[config.mk]
export PLATFORM = asap7
export DESIGN_NAME = pc_update_unit
export DESIGN_NICKNAME = d
export VERILOG_FILES = /design/src/rtl/pc_update_unit_pkg.sv /design/src/rtl/pc_update_unit_target_sel.sv /design/src/rtl/pc_update_unit.sv
export SDC_FILE = /design/constraint.sdc
export NUM_CORES = 1
export LEC_CHECK = 0
export BUFFER_PORTS_ARGS = -buffer_cell BUFx4_ASAP7_75t_R
export CORE_MARGIN = 3
export CORE_UTILIZATION = 49
export CORNER = BC
export DETAILED_ROUTE_END_ITERATION = 8
export PLACE_DENSITY = 0.78
export SETUP_SLACK_MARGIN = 10.0
export SYNTH_ARGS = -nofsm -noshare
export SYNTH_HDL_FRONTEND = slang
export SYNTH_SLANG_ARGS = --single-unit
[constraint.sdc]
# times in ps, capacitances in fF
create_clock -name Clk -period 271 [get_ports Clk]
set_clock_uncertainty 20 [all_clocks]
set_input_delay 54.2 -clock Clk [delete_from_list [all_inputs] [get_ports Clk]]
set_output_delay 54.2 -clock Clk [all_outputs]
set_load 3 [all_outputs]
[src/rtl/pc_update_unit_pkg.sv]
// ----------------------------------------------------------------------------
// pc_update_unit_pkg
// Shared definitions for the PC update unit: PC width, default reset PC and
// exception vector, FSM state type and a word-alignment helper.
// ----------------------------------------------------------------------------
package pc_update_unit_pkg;

    localparam int PC_W = 32;

    localparam logic [PC_W-1:0] DEF_RESET_PC   = 32'h0000_0000;
    localparam logic [PC_W-1:0] DEF_EXC_VECTOR = 32'h8000_0180;

    typedef enum logic [1:0] {
        HOLD    = 2'd0,
        RUN     = 2'd1,
        STALLED = 2'd2
    } pc_state_e;

    // Instruction addresses are word aligned; drop the low two bits.
    function automatic logic [PC_W-1:0] word_align(input logic [PC_W-1:0] a);
        return {a[PC_W-1:2], 2'b00};
    endfunction

endpackage

[src/rtl/pc_update_unit_target_sel.sv]
// ----------------------------------------------------------------------------
// pc_target_sel
// Combinational next-PC selection. Priority: jump_reg > jump > branch_taken >
// sequential (pc_plus4). Also forms the J-type target from the PC+4 region.
//
// Ports:
//   pc_plus4      in  32  current PC + 4
//   branch_target in  32  branch-target adder output
//   branch_taken  in   1  branch condition met
//   jump          in   1  J-type jump
//   jump_index    in  26  J-type instruction index
//   jump_reg      in   1  register jump
//   reg_target    in  32  register-sourced target
//   next_target   out 32  selected next PC
//   redirect      out  1  a non-sequential target was selected
// ----------------------------------------------------------------------------
module pc_target_sel
    import pc_update_unit_pkg::*;
(
    input  logic [PC_W-1:0] pc_plus4,
    input  logic [PC_W-1:0] branch_target,
    input  logic            branch_taken,
    input  logic            jump,
    input  logic [25:0]     jump_index,
    input  logic            jump_reg,
    input  logic [PC_W-1:0] reg_target,
    output logic [PC_W-1:0] next_target,
    output logic            redirect
);

    always_comb begin
        next_target = pc_plus4;
        redirect    = 1'b0;
        if (jump_reg) begin
            next_target = word_align(reg_target);
            redirect    = 1'b1;
        end else if (jump) begin
            // J-type stays inside the 256 MB region of the delay-slot PC.
            next_target = {pc_plus4[PC_W-1:28], jump_index, 2'b00};
            redirect    = 1'b1;
        end else if (branch_taken) begin
            next_target = word_align(branch_target);
            redirect    = 1'b1;
        end
    end

endmodule

[src/rtl/pc_update_unit.sv]
// ----------------------------------------------------------------------------
// pc_update_unit
// Program counter register with a HOLD/RUN/STALLED FSM. A redirect that
// arrives while fetch is stalled is parked in a one-entry buffer (last one
// wins) and applied on stall release unless a fresh redirect arrives then.
//
// Optional feature: define PC_UPD_EXC_EN to add ExcReq/EPCOut. An exception
// redirects to EXC_VECTOR next cycle regardless of Stall and saves the PC.
//
// Ports:
//   Clk             in   1  clock, rising edge
//   Reset           in   1  synchronous active-high reset
//   Adder2Out       in  32  branch target
//   BranchTaken     in   1  branch taken
//   Jump            in   1  J-type jump
//   JumpIndex       in  26  J-type index field
//   JumpReg         in   1  register jump
//   RegTarget       in  32  register target
//   Stall           in   1  hold PC, fetch not accepted
//   ExcReq          in   1  exception request (PC_UPD_EXC_EN only)
//   EPCOut          out 32  saved exception PC (PC_UPD_EXC_EN only)
//   PCOut           out 32  current PC
//   Adder1Out       out 32  PCOut + 4
//   FetchValid      out  1  PCOut is a valid fetch this cycle
//   RedirectPending out  1  a redirect is buffered behind a stall
// ----------------------------------------------------------------------------
module pc_update_unit
    import pc_update_unit_pkg::*;
#(
    parameter logic [PC_W-1:0] RESET_PC   = DEF_RESET_PC,
    parameter logic [PC_W-1:0] EXC_VECTOR = DEF_EXC_VECTOR
) (
    input  logic            Clk,
    input  logic            Reset,
    input  logic [PC_W-1:0] Adder2Out,
    input  logic            BranchTaken,
    input  logic            Jump,
    input  logic [25:0]     JumpIndex,
    input  logic            JumpReg,
    input  logic [PC_W-1:0] RegTarget,
    input  logic            Stall,
`ifdef PC_UPD_EXC_EN
    input  logic            ExcReq,
    output logic [PC_W-1:0] EPCOut,
`endif
    output logic [PC_W-1:0] PCOut,
    output logic [PC_W-1:0] Adder1Out,
    output logic            FetchValid,
    output logic            RedirectPending
);

    pc_state_e       state_q, state_d;
    logic [PC_W-1:0] pc_q, pc_d;
    logic [PC_W-1:0] pend_pc_q, pend_pc_d;
    logic            pend_q, pend_d;
    logic [PC_W-1:0] pc_plus4;
    logic [PC_W-1:0] sel_target;
    logic            redirect;

`ifdef PC_UPD_EXC_EN
    logic [PC_W-1:0] epc_q, epc_d;
`else
    logic unused_exc_vector;
    assign unused_exc_vector = ^EXC_VECTOR;
`endif

    assign pc_plus4 = pc_q + 32'd4;

    pc_target_sel u_target_sel (
        .pc_plus4      (pc_plus4),
        .branch_target (Adder2Out),
        .branch_taken  (BranchTaken),
        .jump          (Jump),
        .jump_index    (JumpIndex),
        .jump_reg      (JumpReg),
        .reg_target    (RegTarget),
        .next_target   (sel_target),
        .redirect      (redirect)
    );

    always_comb begin
        state_d   = state_q;
        pc_d      = pc_q;
        pend_d    = pend_q;
        pend_pc_d = pend_pc_q;
        unique case (state_q)
            HOLD: state_d = RUN;
            RUN: begin
                if (!Stall) begin
                    pc_d = sel_target;
                end else begin
                    // Buffer is empty in RUN; capture this cycle's redirect, if any.
                    state_d = STALLED;
                    pend_d  = redirect;
                    if (redirect) pend_pc_d = sel_target;
                end
            end
            STALLED: begin
                if (Stall) begin
                    if (redirect) begin
                        pend_d    = 1'b1;
                        pend_pc_d = sel_target;
                    end
                end else begin
                    // A redirect on the release cycle is newer than the buffer.
                    if (redirect)    pc_d = sel_target;
                    else if (pend_q) pc_d = pend_pc_q;
                    else             pc_d = pc_plus4;
                    pend_d  = 1'b0;
                    state_d = RUN;
                end
            end
            default: state_d = HOLD;
        endcase
`ifdef PC_UPD_EXC_EN
        epc_d = epc_q;
        if (ExcReq) begin
            pc_d    = EXC_VECTOR;
            epc_d   = pc_q;
            pend_d  = 1'b0;
            state_d = RUN;
        end
`endif
    end

    always_ff @(posedge Clk) begin
        if (Reset) begin
            state_q   <= HOLD;
            pc_q      <= RESET_PC;
            pend_q    <= 1'b0;
            pend_pc_q <= '0;
`ifdef PC_UPD_EXC_EN
            epc_q     <= '0;
`endif
        end else begin
            state_q   <= state_d;
            pc_q      <= pc_d;
            pend_q    <= pend_d;
            pend_pc_q <= pend_pc_d;
`ifdef PC_UPD_EXC_EN
            epc_q     <= epc_d;
`endif
        end
    end

    assign PCOut           = pc_q;
    assign Adder1Out       = pc_plus4;
    assign FetchValid      = (state_q == RUN) && !Stall;
    assign RedirectPending = pend_q;
`ifdef PC_UPD_EXC_EN
    assign EPCOut          = epc_q;
`endif

endmodule

[asap7_excerpts/config.mk]
# Excerpt of asap7/config.mk
# A value set with ?= is a default, which the design's own settings replace.
export DONT_USE_CELLS          = *x1p*_ASAP7* *xp*_ASAP7*
export DONT_USE_CELLS          += SDF* ICG*
export MIN_ROUTING_LAYER       ?= M2
export MIN_CLK_ROUTING_LAYER   ?= M4
export MAX_ROUTING_LAYER       ?= M7
[asap7_excerpts/tech.lef]
# Excerpt of asap7/lef/asap7_tech_1x_201209.lef
LAYER M2
  TYPE ROUTING ;
  DIRECTION HORIZONTAL ;
  WIDTH 0.018 ;
  PITCH 0.045 0.036 ;
END M2
LAYER M3
  TYPE ROUTING ;
  DIRECTION VERTICAL ;
  PITCH 0.036 ;
  WIDTH 0.018 ;
END M3
LAYER M4
  TYPE ROUTING ;
  DIRECTION HORIZONTAL ;
  PITCH 0.048 ;
  WIDTH 0.024 ;
END M4
LAYER M5
  TYPE ROUTING ;
  DIRECTION VERTICAL ;
  PITCH 0.048 ;
  WIDTH 0.024 ;
END M5
LAYER M6
  TYPE ROUTING ;
  DIRECTION HORIZONTAL ;
  PITCH 0.064 ;
  WIDTH 0.032 ;
END M6
LAYER M7
  TYPE ROUTING ;
  DIRECTION VERTICAL ;
  PITCH 0.064 ;
  WIDTH 0.032 ;
  TYPE ROUTING ;
  DIRECTION VERTICAL ;
END M7
# Excerpt of asap7/lef/asap7sc7p5t_28_R_1x_220121a.lef
SITE asap7sc7p5t
  CLASS CORE ;
  SIZE 0.054 BY 0.270 ;
END asap7sc7p5t
[asap7_excerpts/setRC.tcl]
# Excerpt of asap7/setRC.tcl
# Resistance in kohm and capacitance in fF, per um of wire. Final timing uses extracted values instead.
set_layer_rc -layer M2 -resistance 4.62311E-02 -capacitance 1.84542E-01
set_layer_rc -layer M3 -resistance 3.63251E-02 -capacitance 1.53955E-01
set_layer_rc -layer M4 -resistance 2.03083E-02 -capacitance 1.89434E-01
set_layer_rc -layer M5 -resistance 1.93005E-02 -capacitance 1.71593E-01
set_layer_rc -layer M6 -resistance 1.18619E-02 -capacitance 1.76146E-01
set_layer_rc -layer M7 -resistance 1.25311E-02 -capacitance 1.47030E-01
set_wire_rc -signal -resistance 3.23151E-02 -capacitance 1.73323E-01
set_wire_rc -clock -resistance 5.13971E-02 -capacitance 1.44549E-01
[asap7_excerpts/cells.lib]
/* Parts of the Liberty data used for synthesis and timing (excerpt, values as in the source). It
   holds, for a selection of cell families, the type with the most instances after synthesis of the
   first run. Some cells of the worst setup path after synthesis of the first run are included. Some
   of that path's arcs have their delay table, with only the index points near the path's slews and
   loads. Of an arc's conditions, only those that set its delay on the path are kept. The other
   tables are samples, cut to their first index points. Units and nominal conditions, the same in
   each file, are given once. Other cells, attributes and tables are omitted. */
/* asap7/lib/NLDM/asap7sc7p5t_AO_RVT_FF_nldm_211120.lib.gz */
library (asap7sc7p5t_AO_RVT_FF_nldm_211120) {
  delay_model : table_lookup;
  capacitive_load_unit (1,ff);
  leakage_power_unit : "1pW";
  time_unit : "1ps";
  voltage_unit : "1V";
  nom_temperature : 0;
  nom_voltage : 0.77;
  operating_conditions (PVT_0P77V_0C) {
    process : 1;
    temperature : 0;
    voltage : 0.77;
  }
  cell (AO21x1_ASAP7_75t_R) {
    area : 0.08748;
    leakage_power () {
      value : 82.0151;
    }
    pin (Y) {
      direction : output;
      function : "(A1 * A2) + (B)";
      max_capacitance : 46.08;
    }
    pin (A1) {
      direction : input;
      capacitance : 0.620008;
    }
    pin (A2) {
      direction : input;
      capacitance : 0.634173;
    }
    pin (B) {
      direction : input;
      capacitance : 0.634463;
    }
  }
}
/* asap7/lib/NLDM/asap7sc7p5t_INVBUF_RVT_FF_nldm_220122.lib.gz */
library (asap7sc7p5t_INVBUF_RVT_FF_nldm_211120) {
  lu_table_template (delay_template_7x7_x1) {
    variable_1 : input_net_transition;
    variable_2 : total_output_net_capacitance;
  }
  cell (BUFx6f_ASAP7_75t_R) {
    area : 0.1458;
    pin (Y) {
      direction : output;
      function : "A";
      max_capacitance : 184.32;
      timing () {
        related_pin : "A";
        timing_sense : positive_unate;
        timing_type : combinational;
        cell_fall (delay_template_7x7_x1) {
          index_1 ("5, 10, 20, 40");
          index_2 ("5.76, 11.52");
          values ( \
            "13.293, 16.0337", \
            "14.9841, 17.745", \
            "18.0847, 20.795", \
            "22.59, 25.426" \
          );
        }
      }
    }
    pin (A) {
      direction : input;
      capacitance : 1.33316;
    }
  }
  cell (INVx1_ASAP7_75t_R) {
    area : 0.04374;
    leakage_power () {
      value : 32.6162;
    }
    pin (Y) {
      direction : output;
      function : "!A";
      max_capacitance : 46.08;
    }
    pin (A) {
      direction : input;
      capacitance : 0.683716;
    }
  }
}
/* asap7/lib/NLDM/asap7sc7p5t_SIMPLE_RVT_FF_nldm_211120.lib.gz */
library (asap7sc7p5t_SIMPLE_RVT_FF_nldm_250407) {
  lu_table_template (delay_template_7x7) {
    variable_1 : input_net_transition;
    variable_2 : total_output_net_capacitance;
  }
  cell (NOR3x1_ASAP7_75t_R) {
    area : 0.16038;
    pin (Y) {
      direction : output;
      function : "(!A * !B * !C)";
      max_capacitance : 46.08;
      timing () {
        related_pin : "C";
        timing_sense : negative_unate;
        timing_type : combinational;
        cell_rise (delay_template_7x7) {
          index_1 ("5, 10");
          index_2 ("1.44, 2.88");
          values ( \
            "10.6374, 14.4252", \
            "11.7959, 15.6002" \
          );
        }
      }
    }
    pin (A) {
      direction : input;
      capacitance : 1.43523;
    }
    pin (B) {
      direction : input;
      capacitance : 1.39649;
    }
    pin (C) {
      direction : input;
      capacitance : 1.3572;
    }
  }
  cell (OR3x1_ASAP7_75t_R) {
    area : 0.08748;
    pin (Y) {
      direction : output;
      function : "(A) + (B) + (C)";
      max_capacitance : 46.08;
      timing () {
        related_pin : "B";
        timing_sense : positive_unate;
        timing_type : combinational;
        cell_fall (delay_template_7x7) {
          index_1 ("10, 20, 40");
          index_2 ("0.72, 1.44");
          values ( \
            "20.2748, 22.8326", \
            "22.4748, 25.0305", \
            "25.9875, 28.6273" \
          );
        }
      }
    }
    pin (A) {
      direction : input;
      capacitance : 0.653695;
    }
    pin (B) {
      direction : input;
      capacitance : 0.613187;
    }
    pin (C) {
      direction : input;
      capacitance : 0.646268;
    }
  }
  cell (OR4x1_ASAP7_75t_R) {
    area : 0.10206;
    pin (Y) {
      direction : output;
      function : "(A) + (B) + (C) + (D)";
      max_capacitance : 46.08;
      timing () {
        related_pin : "A";
        timing_sense : positive_unate;
        timing_type : combinational;
        cell_fall (delay_template_7x7) {
          index_1 ("20, 40, 80");
          index_2 ("0.72, 1.44, 2.88");
          values ( \
            "25.4538, 28.3186, 33.0125", \
            "30.3312, 33.297, 38.0753", \
            "37.6556, 40.5978, 45.3613" \
          );
        }
      }
    }
    pin (A) {
      direction : input;
      capacitance : 0.65693;
    }
    pin (B) {
      direction : input;
      capacitance : 0.613645;
    }
    pin (C) {
      direction : input;
      capacitance : 0.612334;
    }
    pin (D) {
      direction : input;
      capacitance : 0.630443;
    }
  }
  cell (OR5x1_ASAP7_75t_R) {
    area : 0.11664;
    pin (Y) {
      direction : output;
      function : "(A) + (B) + (C) + (D) + (E)";
      max_capacitance : 46.08;
      timing () {
        related_pin : "E";
        timing_sense : positive_unate;
        timing_type : combinational;
        cell_fall (delay_template_7x7) {
          index_1 ("5, 10");
          index_2 ("2.88, 5.76");
          values ( \
            "39.835, 48.3359", \
            "40.6736, 49.1681" \
          );
        }
      }
    }
    pin (A) {
      direction : input;
      capacitance : 0.56734;
    }
    pin (B) {
      direction : input;
      capacitance : 0.522478;
    }
    pin (C) {
      direction : input;
      capacitance : 0.520474;
    }
    pin (D) {
      direction : input;
      capacitance : 0.52088;
    }
    pin (E) {
      direction : input;
      capacitance : 0.561649;
    }
  }
  cell (XNOR2x2_ASAP7_75t_R) {
    area : 0.16038;
    pin (Y) {
      direction : output;
      function : "(A * B) + (!A * !B)";
      max_capacitance : 92.16;
      timing () {
        related_pin : "B";
        timing_sense : negative_unate;
        timing_type : combinational;
        when : "!A";
        cell_fall (delay_template_7x7) {
          index_1 ("20, 40, 80");
          index_2 ("2.88, 5.76");
          values ( \
            "30.2613, 34.5213", \
            "32.8804, 37.1038", \
            "36.5606, 40.8017" \
          );
        }
      }
    }
    pin (A) {
      direction : input;
      capacitance : 1.08224;
    }
    pin (B) {
      direction : input;
      capacitance : 1.01434;
    }
  }
}
/* asap7/lib/NLDM/asap7sc7p5t_SEQ_RVT_FF_nldm_220123.lib */
library (asap7sc7p5t_SEQ_RVT_FF_nldm_220123) {
  lu_table_template (delay_template_7x7) {
    variable_1 : input_net_transition;
    variable_2 : total_output_net_capacitance;
  }
  power_lut_template (passive_power_template_7x1) {
    variable_1 : input_transition_time;
  }
  cell (DFFHQNx1_ASAP7_75t_R) {
    area : 0.2916;
    leakage_power () {
      value : 150.698;
    }
    pin (QN) {
      direction : output;
      function : "IQN";
      max_capacitance : 46.08;
      timing () {
        related_pin : "CLK";
        timing_sense : non_unate;
        timing_type : rising_edge;
        cell_fall (delay_template_7x7) {
          index_1 ("5, 10, 20");
          index_2 ("5.76, 11.52");
          values ( \
            "50.4255, 65.2031", \
            "51.954, 66.7169", \
            "54.6668, 69.46" \
          );
        }
      }
    }
    pin (CLK) {
      direction : input;
      capacitance : 0.52201;
      internal_power () {
        when : "(!D * !QN)";
        fall_power (passive_power_template_7x1) {
          index_1 ("5, 10");
          values ( \
            "0.729938, 0.724046" \
          );
        }
      }
    }
    pin (D) {
      direction : input;
      capacitance : 0.62135;
    }
    ff (IQN,IQNN) {
      clocked_on : "CLK";
      next_state : "!D";
    }
  }
}
# [The excerpt's cells in the synthesized netlist of the first run]
[synth_cells_by_type] cell_type="DFFHQNx1" n=67 area_um2=19.537
[synth_cells_by_type] cell_type="INVx1" n=60 area_um2=2.624
[synth_cells_by_type] cell_type="AO21x1" n=57 area_um2=4.986
[synth_cells_by_type] cell_type="OR3x1" n=19 area_um2=1.662
[synth_cells_by_type] cell_type="XNOR2x2" n=17 area_um2=2.726
[synth_cells_by_type] cell_type="OR4x1" n=15 area_um2=1.531
[synth_cells_by_type] cell_type="BUFx6f" n=4 area_um2=0.583
[synth_cells_by_type] cell_type="OR5x1" n=4 area_um2=0.467
[synth_cells_by_type] cell_type="NOR3x1" n=1 area_um2=0.160
[synth_cells_by_type] cell_type="types not in the excerpt (34)" n=342 area_um2=37.164
[synth_cells_by_type] cell_type="all cells" n=586 area_um2=71.442

# [Cell delays on the worst setup path before layout of the first run]
# No wires, ideal clock.
[synth_path_start] path_kind="register to output" launch_clock_arrival_ps=0.0
[synth_arcs] cell_type="DFFHQNx1" pins="CLK -> QN" edge_in_out="rise -> fall" in_slew_ps=0.0 output_load_fF=7.16 cell_delay_ps=52.5 t_out_ps=52.5
[synth_arcs] cell_type="OR4x1" pins="A -> Y" edge_in_out="fall -> fall" in_slew_ps=44.6 output_load_fF=0.56 cell_delay_ps=30.5 t_out_ps=83.0
[synth_arcs] cell_type="OR5x1" pins="E -> Y" edge_in_out="fall -> fall" in_slew_ps=9.8 output_load_fF=3.59 cell_delay_ps=42.7 t_out_ps=125.7
[synth_arcs] cell_type="OR3x1" pins="B -> Y" edge_in_out="fall -> fall" in_slew_ps=26.1 output_load_fF=1.33 cell_delay_ps=25.7 t_out_ps=151.4
[synth_arcs] cell_type="BUFx6f" pins="A -> Y" edge_in_out="fall -> fall" in_slew_ps=11.9 output_load_fF=7.16 cell_delay_ps=16.2 t_out_ps=167.7
[synth_arcs] cell_type="NOR3x1" pins="C -> Y" edge_in_out="fall -> rise" in_slew_ps=9.6 output_load_fF=1.55 cell_delay_ps=12.0 t_out_ps=179.7
[synth_arcs] cell_type="XNOR2x2" pins="B -> Y" edge_in_out="rise -> fall" in_slew_ps=20.9 output_load_fF=3.63 cell_delay_ps=31.5 t_out_ps=211.2
[synth_path_end] t_arrival_ps=211.2 t_required_ps=196.8 slack_ps=-14.4

==> results of run 1 <==
[Yosys cell counts, drive strengths merged, types with 3 or more instances]
cell | count | area share
OA22 | 3 | 0.0061
OA211 | 46 | 0.075
BUF | 47 | 0.054
AND2 | 25 | 0.031
AOI21 | 13 | 0.021
AO32 | 4 | 0.0065
NOR2 | 23 | 0.028
AO221 | 19 | 0.039
OR4 | 15 | 0.021
AO21 | 58 | 0.071
OR3 | 26 | 0.034
INV | 60 | 0.037
OA222 | 3 | 0.0073
OA21 | 29 | 0.041
AOI211 | 11 | 0.027
OAI21 | 19 | 0.031
NAND2 | 37 | 0.045
AND3 | 11 | 0.013
XNOR2 | 19 | 0.043
OR2 | 17 | 0.021
AOI22 | 6 | 0.012
OR5 | 4 | 0.0065
DFFHQN | 67 | 0.27
AND4 | 5 | 0.0073
AOI221 | 4 | 0.011
[logic make-up after synthesis]
group / count (synthesis) / synth area share
AO/OA/AOI/OAI: 224 / 0.372
XOR/XNOR: 21 / 0.0476
adder cells (fa/ha/maj): 1 / 0.00184
buffers and inverters: 107 / 0.0906
flip-flops: 67 / 0.273
AND/OR/NAND/NOR: 166 / 0.214
[routing by layer]
layer,share of wire,vias up,GRT usage
M1,-,2571,-
M2,0.30,3721,0.177
M3,0.45,618,0.173
M4,0.20,107,0.0638
M5,0.054,2,0.0322
M6,0,0,0
M7,0,-,0
[through the flow]
step / cells / util / TNS [ps] / worst slack [ps]
after floorplan: 586 / - / -2.86 / -2.86
after global placement: 849 / 0.661 / -1.71 / -1.36
after detailed placement: 849 / 0.661 / -4.57 / -3.20
after CTS: 896 / 0.705 / -998 / -52.1
after global routing: 909 / 0.714 / -1206 / -57.4
final: 909 / 0.714 / -987 / -48.7
[cell usage in the layout (no fill, tap or decap), types with 6 or more instances in the layout]
| cell | instances |
|---|---|
| BUFx4f | 7 |
| XNOR2x2 | 17 |
| OA211x2 | 46 |
| NAND2x1 | 37 |
| NOR2x1 | 20 |
| AOI211x1 | 11 |
| AOI21x1 | 13 |
| OA21x2 | 29 |
| BUFx4 | 136 |
| AND3x1 | 11 |
| AOI22x1 | 6 |
| OR3x1 | 18 |
| OAI21x1 | 19 |
| DFFHQNx1 | 66 |
| AO221x1 | 18 |
| INVx3 | 6 |
| AND2x2 | 22 |
| OR4x1 | 15 |
| OR2x2 | 17 |
| BUFx6f | 32 |
| AO21x1 | 57 |
| OR3x2 | 7 |
| INVx1 | 55 |
| BUFx3 | 102 |
[area by class of cell]
class | instances | share of cell area
inverters | 60 | 0.0273
clock inverters | 6 | 0.00438
repair buffers | 268 | 0.274
flip-flops and latches | 67 | 0.196
well taps | 86 | 0.0251
clock buffers | 10 | 0.0136
multi-input cells | 412 | 0.460
[registers in the layout, summed over array words and instances, names as in the netlist]
signal           count
PCOut               32
pend_pc_q           32
state_q              2
RedirectPending      1
[worst paths after layout]
path | startpoint | to | slack (ps) | cells after the start
worst max-delay path | PCOut[16] | Adder1Out[26] | -49 | 7
worst min-delay path | Stall | state_q[1] | 4 | 2
worst max register to register | PCOut[2] | PCOut[9] | -19 | 11
worst min register to register | PCOut[0] | PCOut[0] | 16 | 1
[timing repair]
item / 4_1_cts / 5_1_grt
hold endpoints to repair: 0 / 0
setup buffers: 31 / 18
setup endpoints to repair: 30 / 49
gates resized for setup: 66 / 11
hold buffers: 0 / 0
pin swaps: 51 / 37
[power groups by stage]
stage | combinational (mW) | clock [mW] | sequential (mW)
4_1_cts | 0.472 | 0.292 | 0.441
3_3_place_gp | 0.435 | 0 | 0.454
2_1_floorplan | 0.273 | 0 | 0.461
5_1_grt | 0.500 | 0.305 | 0.443
3_5_place_dp | 0.438 | 0 | 0.455
6_report | 0.483 | 0.294 | 0.441
==> impl_results.md, run 1 <==
* Switching Share at 0.327
* Final #Nets at 914
* Worst EP arrival at 246 ps
* Outcome: complete, but fails checks
* Antenna-violating nets left at 0
* Layout fillers at 731
* CTS H-tree lvls at 3
* Core Area at 140 sq um
* Vias in the first global route at 6426
* Slowest CP cell: DFFHQNx1
* Leakage at 71.1 nW
* Clk pwr share at 0.241
* WL M3 at 1130 microns
* Slew Limit Fails at 0
* Net Sw Power at 0.398 mW
* CTS tree: done
* HP Class: input pin to register
* Number of CTS-inserted buffers at 9
* Site Rows at 43
* HPWL after detailed placement at 1970 microns
* Final setup margin at -48.7 ps
* Sequential-to-total area share from yosys stat at 0.273
* Crit path max-delay family: simple AND/OR/NAND/NOR gates
* DR pass1 iterations at 4
* GRT Total Usage at 0.0909
* GPL Wtd Cong at 0.580
* Clock transition at the registers of the reported paths at 18 ps
* Largest net degree at the start of global routing at 47
* Worst hold margin at 3.59 ps
* Synth Net Count at 682
* Drt drc at 0
* Worst setup SP type: register
* Placed cell areas at 92.4 sq um
* Via count at 7019
* Slew @ Worst Pin at 116 ps
* Diode count at 0
* Buf/Inv on CP at 2
* Maximum Capacitance Violations at 0
* Drt wl/cell at 2.78 microns
* Number of synthesized register bits at 67
* Sequential cell fraction of total power at 0.362
* Peak VDD IR at 4.52 mV
* Die H at 18.1 microns
* Clock root buffer: BUFx4
* Die W at 18.1 microns
* Violated checks: setup timing
* Drt first-iter violations at 177
* Minimum clock period at 320 ps
* CTS Sinks at 67
* Multi-input gate area at 45.9 sq um
* Routed WL at 2520 microns
* Total grt overflow at 0
* Final Setup Violations at 31
* Clock tree buffer depth at 2
* Critical path fanouts, max at 5
* F_max at 3130 MHz
* Starting Density at 0.511
* Share of layout cells above drive strength 1 at 0.550
* CP endpoint kind: output pin
* Pwr Density at 12200 mW/mm^2
* Area Overhead vs Synth at 39.8%
* CP Cell Sequence: OR4x1, OR5x1, BUFx3, OR3x2, OAI21x1, AND2x2, BUFx6f
* Combinational fraction of design power at 0.397
* Crit-path max cell delay at 42 ps
* Synth Instances at 586
* Reg area at 19.6 sq um
* RSZ-0062 raised after global routing: yes
* Number of port buffers at 157
* Netlist cell types at 43
* I/O pin count at 162
* Pwr Total at 1.22 mW
* Synth Warn # at 1
* M4 wire length at 505 microns
* Hold Violations, Final at 0
* Post-Syn Area at 71.4 sq um
* M2 wire length at 748 microns
* Tcrit/Tclk final at 1.18
* Slew HR at 0.639
* Vias per cell at 7.72
* Final Cell Area at 99.9 sq um
* First-pass GRT wire length at 3690 microns
* Critical path class: register to output pin
* Ys flop type: DFFHQNx1
* Worst skew pair latency at 48 ps
* Die area at 327 sq um
* P_int at 0.820 mW
* WP data required at 197 ps
* Async SR Flop Fraction at 0
* Avg Synthesized Cell Area at 0.122 sq um
Power figures use the tool's default switching activity.
==> run 2: changes to the inputs <==
--- a/config.mk
+++ b/config.mk
@@ -6,8 +6,10 @@
 export NUM_CORES = 1
 export LEC_CHECK = 0
 export BUFFER_PORTS_ARGS = -buffer_cell BUFx4_ASAP7_75t_R
+export CELL_PAD_IN_SITES_DETAIL_PLACEMENT = 1
+export CELL_PAD_IN_SITES_GLOBAL_PLACEMENT = 2
 export CORE_MARGIN = 3
-export CORE_UTILIZATION = 49
+export CORE_UTILIZATION = 30
 export CORNER = BC
 export DETAILED_ROUTE_END_ITERATION = 8
 export PLACE_DENSITY = 0.78
==> impl_results.md, run 2 (synthesis gave the netlist of run 1 again) <==
* Outcome: complete, but fails checks
* Violated checks: setup timing
* RSZ-0062 raised after global routing: yes
* I/O pin count at 162 (unchanged)
* GPL Wtd Cong at 0.570 (-1.7%)
* Drt wl/cell at 3.09 microns (+11%)
* CTS tree: done
* Sequential cell fraction of total power at 0.360 (-0.002)
* Final Setup Violations at 32 (+3.2%)
* Peak VDD IR at 3.01 mV (-34%)
* Vias in the first global route at 6697 (+4.2%)
* Slew @ Worst Pin at 85.2 ps (-30.3 ps)
* Net Sw Power at 0.384 mW (-3.4%)
* Worst setup SP type: register
* HPWL after detailed placement at 2240 microns (+13%)
* WP data required at 197 ps (about the same)
* Worst EP arrival at 250 ps (+5 ps)
* Slew HR at 0.734 (+0.0948)
* Commonest non-fill, non-tap cell in the layout: BUFx4
* First-pass GRT wire length at 4070 microns (+10%)
* Tcrit/Tclk final at 1.20 (+0.0179)
* Critical path class: register to output pin
* Largest net degree at the start of global routing at 47 (unchanged)
* Clock transition at the registers of the reported paths at 17 ps (about the same)
* Hold Violations, Final at 0 (unchanged)
* Slew Limit Fails at 0 (unchanged)
* CTS H-tree lvls at 3 (unchanged)
* Hold Startpoint: Stall
* Die H at 21.4 microns (+19%)
* CP Cell Sequence: OR4x1, OR5x1, BUFx3, OR3x2, OAI21x1, AND2x2, BUFx6f
* Diode count at 0 (unchanged)
* Slowest CP cell: DFFHQNx2
* Most frequent cells in the layout: BUFx4 (138), BUFx3 (87), DFFHQNx1 (66)
* Area Overhead vs Synth at 39.6%
* Vias per cell at 7.43 (-3.8%)
* GRT Total Usage at 0.0727 (-0.0181)
* Critical R2R Capture: PCOut[9]
* Clock root buffer: BUFx4
* Leakage at 70.3 nW (-1.1%)
* Critical path fanouts, max at 5 (unchanged)
* Via count at 6849 (-2.4%)
* Combinational fraction of design power at 0.387 (-0.010)
* Setup slack, reg-to-reg at -20 ps (about the same)
* Clock tree buffer depth at 2 (unchanged)
* Number of CTS-inserted buffers at 9 (unchanged)
* DR pass1 iterations at 4 (unchanged)
* Maximum Capacitance Violations at 0 (unchanged)
* WHS Endpoint: state_q[1]
* Antenna-violating nets left at 0 (unchanged)
* Number of port buffers at 157 (unchanged)
* Final Non-Filler Cells at 922 (+1.4%)
* Core Area at 233 sq um (+66%)
* Post-Place Setup Slack at -3.85 ps (-0.650 ps)
* Worst skew pair latency at 47 ps (about the same)
* Site Rows at 56 (+30%)
* CTS Hold Buffers Added at 0 (unchanged)
* Share of layout cells above drive strength 1 at 0.543 (-0.00722)
* Drt first-iter violations at 170 (-4.0%)
* Clk pwr share at 0.253 (+0.012)
* Final setup margin at -53.6 ps (-4.86 ps)
* F_max at 3080 MHz (-1.5%)
* R2R cell count at 11 (unchanged)
* Die area at 459 sq um (+41%)
* Starting Density at 0.307 (-0.204)
* Routed WL at 2850 microns (+13%)
* HP Class: input pin to register
* Crit-path max cell delay at 44 ps (about the same)
* Die W at 21.4 microns (+19%)
* Pwr Density at 12300 mW/mm^2 (+1.1%)
* P_int at 0.846 mW (+3.2%)
* Final #Nets at 901 (-1.4%)
* RR Startpoint: PCOut[2]
* Total grt overflow at 0 (unchanged)
* Minimum clock period at 325 ps (+4.86 ps)
* Switching Share at 0.312 (-0.0143)
* CTS Sinks at 67 (unchanged)
* Hold Path Depth at 2 (unchanged)
* Drt drc at 0 (unchanged)
* Placed cells at 882 (+3.9%)
* CP endpoint kind: output pin
* Post-layout utilization of the core at 0.429 (-0.286)
==> run 2: cell type report <==
cell class / instances / area [sq um]
fill: 1520 / 133
clock buffer: 16 / 1.91
timing repair buffer: 255 / 26.3
tap: 112 / 3.27
multi-input combinational: 412 / 46.0
inverter: 60 / 2.73
sequential: 67 / 19.6
==> run 2: worst max path at each step <==
| stage | start | to | depth (start not counted) |
|---|---|---|---|
| after floorplan | PCOut[2] | Adder1Out[31] | 6 |
| after global placement | PCOut[15] | Adder1Out[28] | 7 |
| after detailed placement | PCOut[16] | Adder1Out[28] | 7 |
| after CTS | PCOut[2] | Adder1Out[28] | 7 |
| after global routing | PCOut[2] | Adder1Out[28] | 7 |
| final | PCOut[2] | Adder1Out[28] | 7 |
==> run 2: critical path, delay by kind of cell (launching register included) <==
kind            cells  cell delay (ps)
buf+inv             2               31
simple gates        4              110
compound gates      1               15
flops               1               44
==> run 2: routing by layer <==
metal / share of wire / routed length, microns / GRT usage
M2: 0.36 / 1020 / 0.143
M5: 0.067 / 192 / 0.0338
M4: 0.11 / 326 / 0.0348
M7: 0 / 0 / 0
M6: 0 / 0 / 0
M3: 0.46 / 1310 / 0.144
==> run 2: per-stage QoR <==
stage               total power [mW]  area, sq um  setup TNS, ps  hold WS [ps]
floorplan                      0.734         71.7          -2.86          14.0
detailed placement             0.904         93.9          -10.1          15.8
global placement               0.901         93.9          -6.37          15.3
finish                          1.23         99.8          -1074          4.54
CTS                             1.23         98.9          -1102          2.79
global route                    1.26         99.8          -1273          1.97
==> run 2: repair_timing <==
item / CTS / global route
gates cloned: 0 / 0
endpoints found under the setup margin: 33 / 56
setup buffers: 17 / 11
pin swaps: 49 / 41
gates resized for setup: 61 / 10
==> run 2: power groups by stage <==
stage	clock (mW)	sequential, mW	combinational (mW)
floorplan	0	0.461	0.273
global placement	0	0.455	0.446
detailed placement	0	0.456	0.448
CTS	0.311	0.443	0.474
global route	0.323	0.445	0.495
finish	0.311	0.443	0.476
==> run 3: changes to the inputs <==
--- a/config.mk
+++ b/config.mk
@@ -14,6 +14,7 @@
 export DETAILED_ROUTE_END_ITERATION = 8
 export PLACE_DENSITY = 0.78
 export SETUP_SLACK_MARGIN = 10.0
+export SKIP_LAST_GASP = 1
 export SYNTH_ARGS = -nofsm -noshare
 export SYNTH_HDL_FRONTEND = slang
 export SYNTH_SLANG_ARGS = --single-unit
==> impl_results.md, run 3 (synthesis gave the netlist of run 1 again) <==
* Outcome: complete, but fails checks
* Violated checks: setup timing
* Leakage at 70.0 nW (-0.35%)
* Levels on crit path at 7 (unchanged)
* Clock root buffer: BUFx4
* Die area at 459 sq um (unchanged)
* TNS Setup at -1051 ps (+23.4 ps)
* RR Startpoint: PCOut[2]
* Critical R2R Capture: PCOut[9]
* Worst skew pair latency at 47 ps (about the same)
* Drt first-iter violations at 182 (+7.1%)
* Site Rows at 56 (unchanged)
* Minimum clock period at 323 ps (-1.10 ps)
* Clock tree buffer depth at 2 (unchanged)
* Final Setup Violations at 31 (-3.1%)
* RSZ-0062 raised after global routing: yes
* Buf/Inv on CP at 2 (unchanged)
* Peak VDD IR at 3.01 mV (about the same)
* Maximum Capacitance Violations at 0 (unchanged)
* Net Sw Power at 0.383 mW (-0.18%)
* Setup slack, reg-to-reg at -19 ps (about the same)
* WP data required at 197 ps (about the same)
* Placed cells at 882 (unchanged)
* Worst EP arrival at 249 ps (about the same)
* Number of port buffers at 157 (unchanged)
* Hold Startpoint: Stall
* F_max at 3090 MHz (+0.34%)
* Clk pwr share at 0.252 (about the same)
* Worst hold margin at 4.46 ps (-0.0760 ps)
* Antenna-violating nets left at 0 (unchanged)
* CP Cell Sequence: OR4x1, OR5x1, BUFx3, OR3x2, OAI21x1, AND2x2, BUFx6f
* Slew HR at 0.742 (+0.00824)
* First-pass GRT wire length at 4070 microns (about the same)
* Final setup margin at -52.4 ps (+1.10 ps)
* Slew Limit Fails at 0 (unchanged)
* Commonest non-fill, non-tap cell in the layout: BUFx4
* GRT Total Usage at 0.0728 (about the same)
* Vias per cell at 7.43 (about the same)
* Starting Density at 0.307 (unchanged)
* CTS tree: done
* Pwr Density at 12300 mW/mm^2 (about the same)
* P_int at 0.846 mW (about the same)
* Share of layout cells above drive strength 1 at 0.542 (-0.00123)
* Drt drc at 0 (unchanged)
* Via count at 6854 (+0.073%)
* Most frequent cells in the layout: BUFx4 (139), BUFx3 (88), DFFHQNx1 (66)
* CP endpoint kind: output pin
* Switching Share at 0.312 (about the same)
* Sequential cell fraction of total power at 0.361 (about the same)
* Critical path fanouts, max at 5 (unchanged)
* Die W at 21.4 microns (unchanged)
* I/O pin count at 162 (unchanged)
* Combinational fraction of design power at 0.387 (about the same)
* CTS Hold Buffers Added at 0 (unchanged)
* DR pass1 iterations at 4 (unchanged)
* Slowest CP cell: DFFHQNx2
* Hold Violations, Final at 0 (unchanged)
* HP Class: input pin to register
* Critical path class: register to output pin
* Drt wl/cell at 3.09 microns (unchanged)
* R2R cell count at 11 (unchanged)
* Crit path max-delay family: simple AND/OR/NAND/NOR gates
* GPL Wtd Cong at 0.570 (unchanged)
* Final Non-Filler Cells at 922 (unchanged)
* Diode count at 0 (unchanged)
* Die H at 21.4 microns (unchanged)
* Vias in the first global route at 6695 (-0.030%)
* Final #Nets at 901 (unchanged)
* HPWL after detailed placement at 2240 microns (unchanged)
* Slew @ Worst Pin at 82.6 ps (-2.64 ps)
* Layout fillers at 1522 (+0.13%)
* Worst setup SP type: register
* Total grt overflow at 0 (unchanged)
* Clock transition at the registers of the reported paths at 17 ps (about the same)
* CTS H-tree lvls at 3 (unchanged)
* Crit. Startpoint: PCOut[2]
* CTS Sinks at 67 (unchanged)
* Number of CTS-inserted buffers at 9 (unchanged)
* Area Overhead vs Synth at 39.5%
* Core Area at 233 sq um (unchanged)
* Routed WL at 2850 microns (unchanged)
* Crit-path max cell delay at 43 ps (about the same)
* Worst Setup EP: Adder1Out[28]
* Largest net degree at the start of global routing at 47 (unchanged)
* Tcrit/Tclk final at 1.19 (-0.00407)
[run 3: cell types whose count changed in the layout (fill, tap and decap cells not counted)]
cell | before | now
BUFx4 | 138 | 139
BUFx6f | 33 | 31
INVx2 | 4 | 3
INVx1 | 55 | 56
BUFx3 | 87 | 88
[run 3: layout make-up]
class / count / area [sq um] / share of cell area
flip-flops and latches: 67 / 19.6 / 0.196
well taps: 112 / 3.27 / 0.0328
inverters: 60 / 2.71 / 0.0272
repair buffers: 255 / 26.2 / 0.263
multi-input cells: 412 / 46.0 / 0.462
clock buffers: 16 / 1.91 / 0.0192
[run 3: worst min-delay path by stage]
stage,slack (ps),cells after the start,end
2_1_floorplan,14,1,PCOut[0]
3_3_place_gp,15,1,PCOut[1]
3_5_place_dp,16,1,PCOut[1]
4_1_cts,3,2,state_q[1]
5_1_grt,2,2,state_q[1]
6_report,4,2,state_q[1]
[run 3: per-stage QoR]
step            util  setup WS, ps  power (mW)  area [sq um]
6_report       0.428         -52.4        1.23          99.6
2_1_floorplan      -         -2.86       0.734          71.7
4_1_cts        0.424         -57.7        1.23          98.7
3_3_place_gp   0.404         -2.55       0.901          93.9
3_5_place_dp   0.404         -3.85       0.904          93.9
5_1_grt        0.428         -60.4        1.26          99.6
[run 3: power by group through the flow]
stage                     clock network (mW)  registers, mW  logic (mW)
after floorplan                            0          0.461       0.273
after global placement                     0          0.455       0.446
after detailed placement                   0          0.456       0.448
after CTS                              0.311          0.443       0.472
after global routing                   0.323          0.445       0.494
final                                  0.310          0.443       0.476
[run 3: repair_timing]
action                     4_1_cts  5_1_grt
setup buffers                   17       11
setup endpoints to repair       33       57
resized for setup               53       13
pin swaps                       39       41
cloned                           0        0
[run 3: routing by layer]
layer	global-route usage	wire length, microns	vias to the layer above
M7	0	0	-
M6	0	0	0
M5	0.0340	193	2
M4	0.0348	328	109
M3	0.143	1320	418
M2	0.143	1010	3780
M1	-	-	2545
[run 3: worst reg2reg max path: stages, from the launching register on]
cell and delay, ps:
DFFHQNx2 43, BUFx3 16, OR5x1 32, BUFx3 21
OR3x1 25, BUFx3 15, XNOR2x2 22, BUFx3 15
OA222x2 24, AO21x1 16, OA211x2 20, OA21x2 15
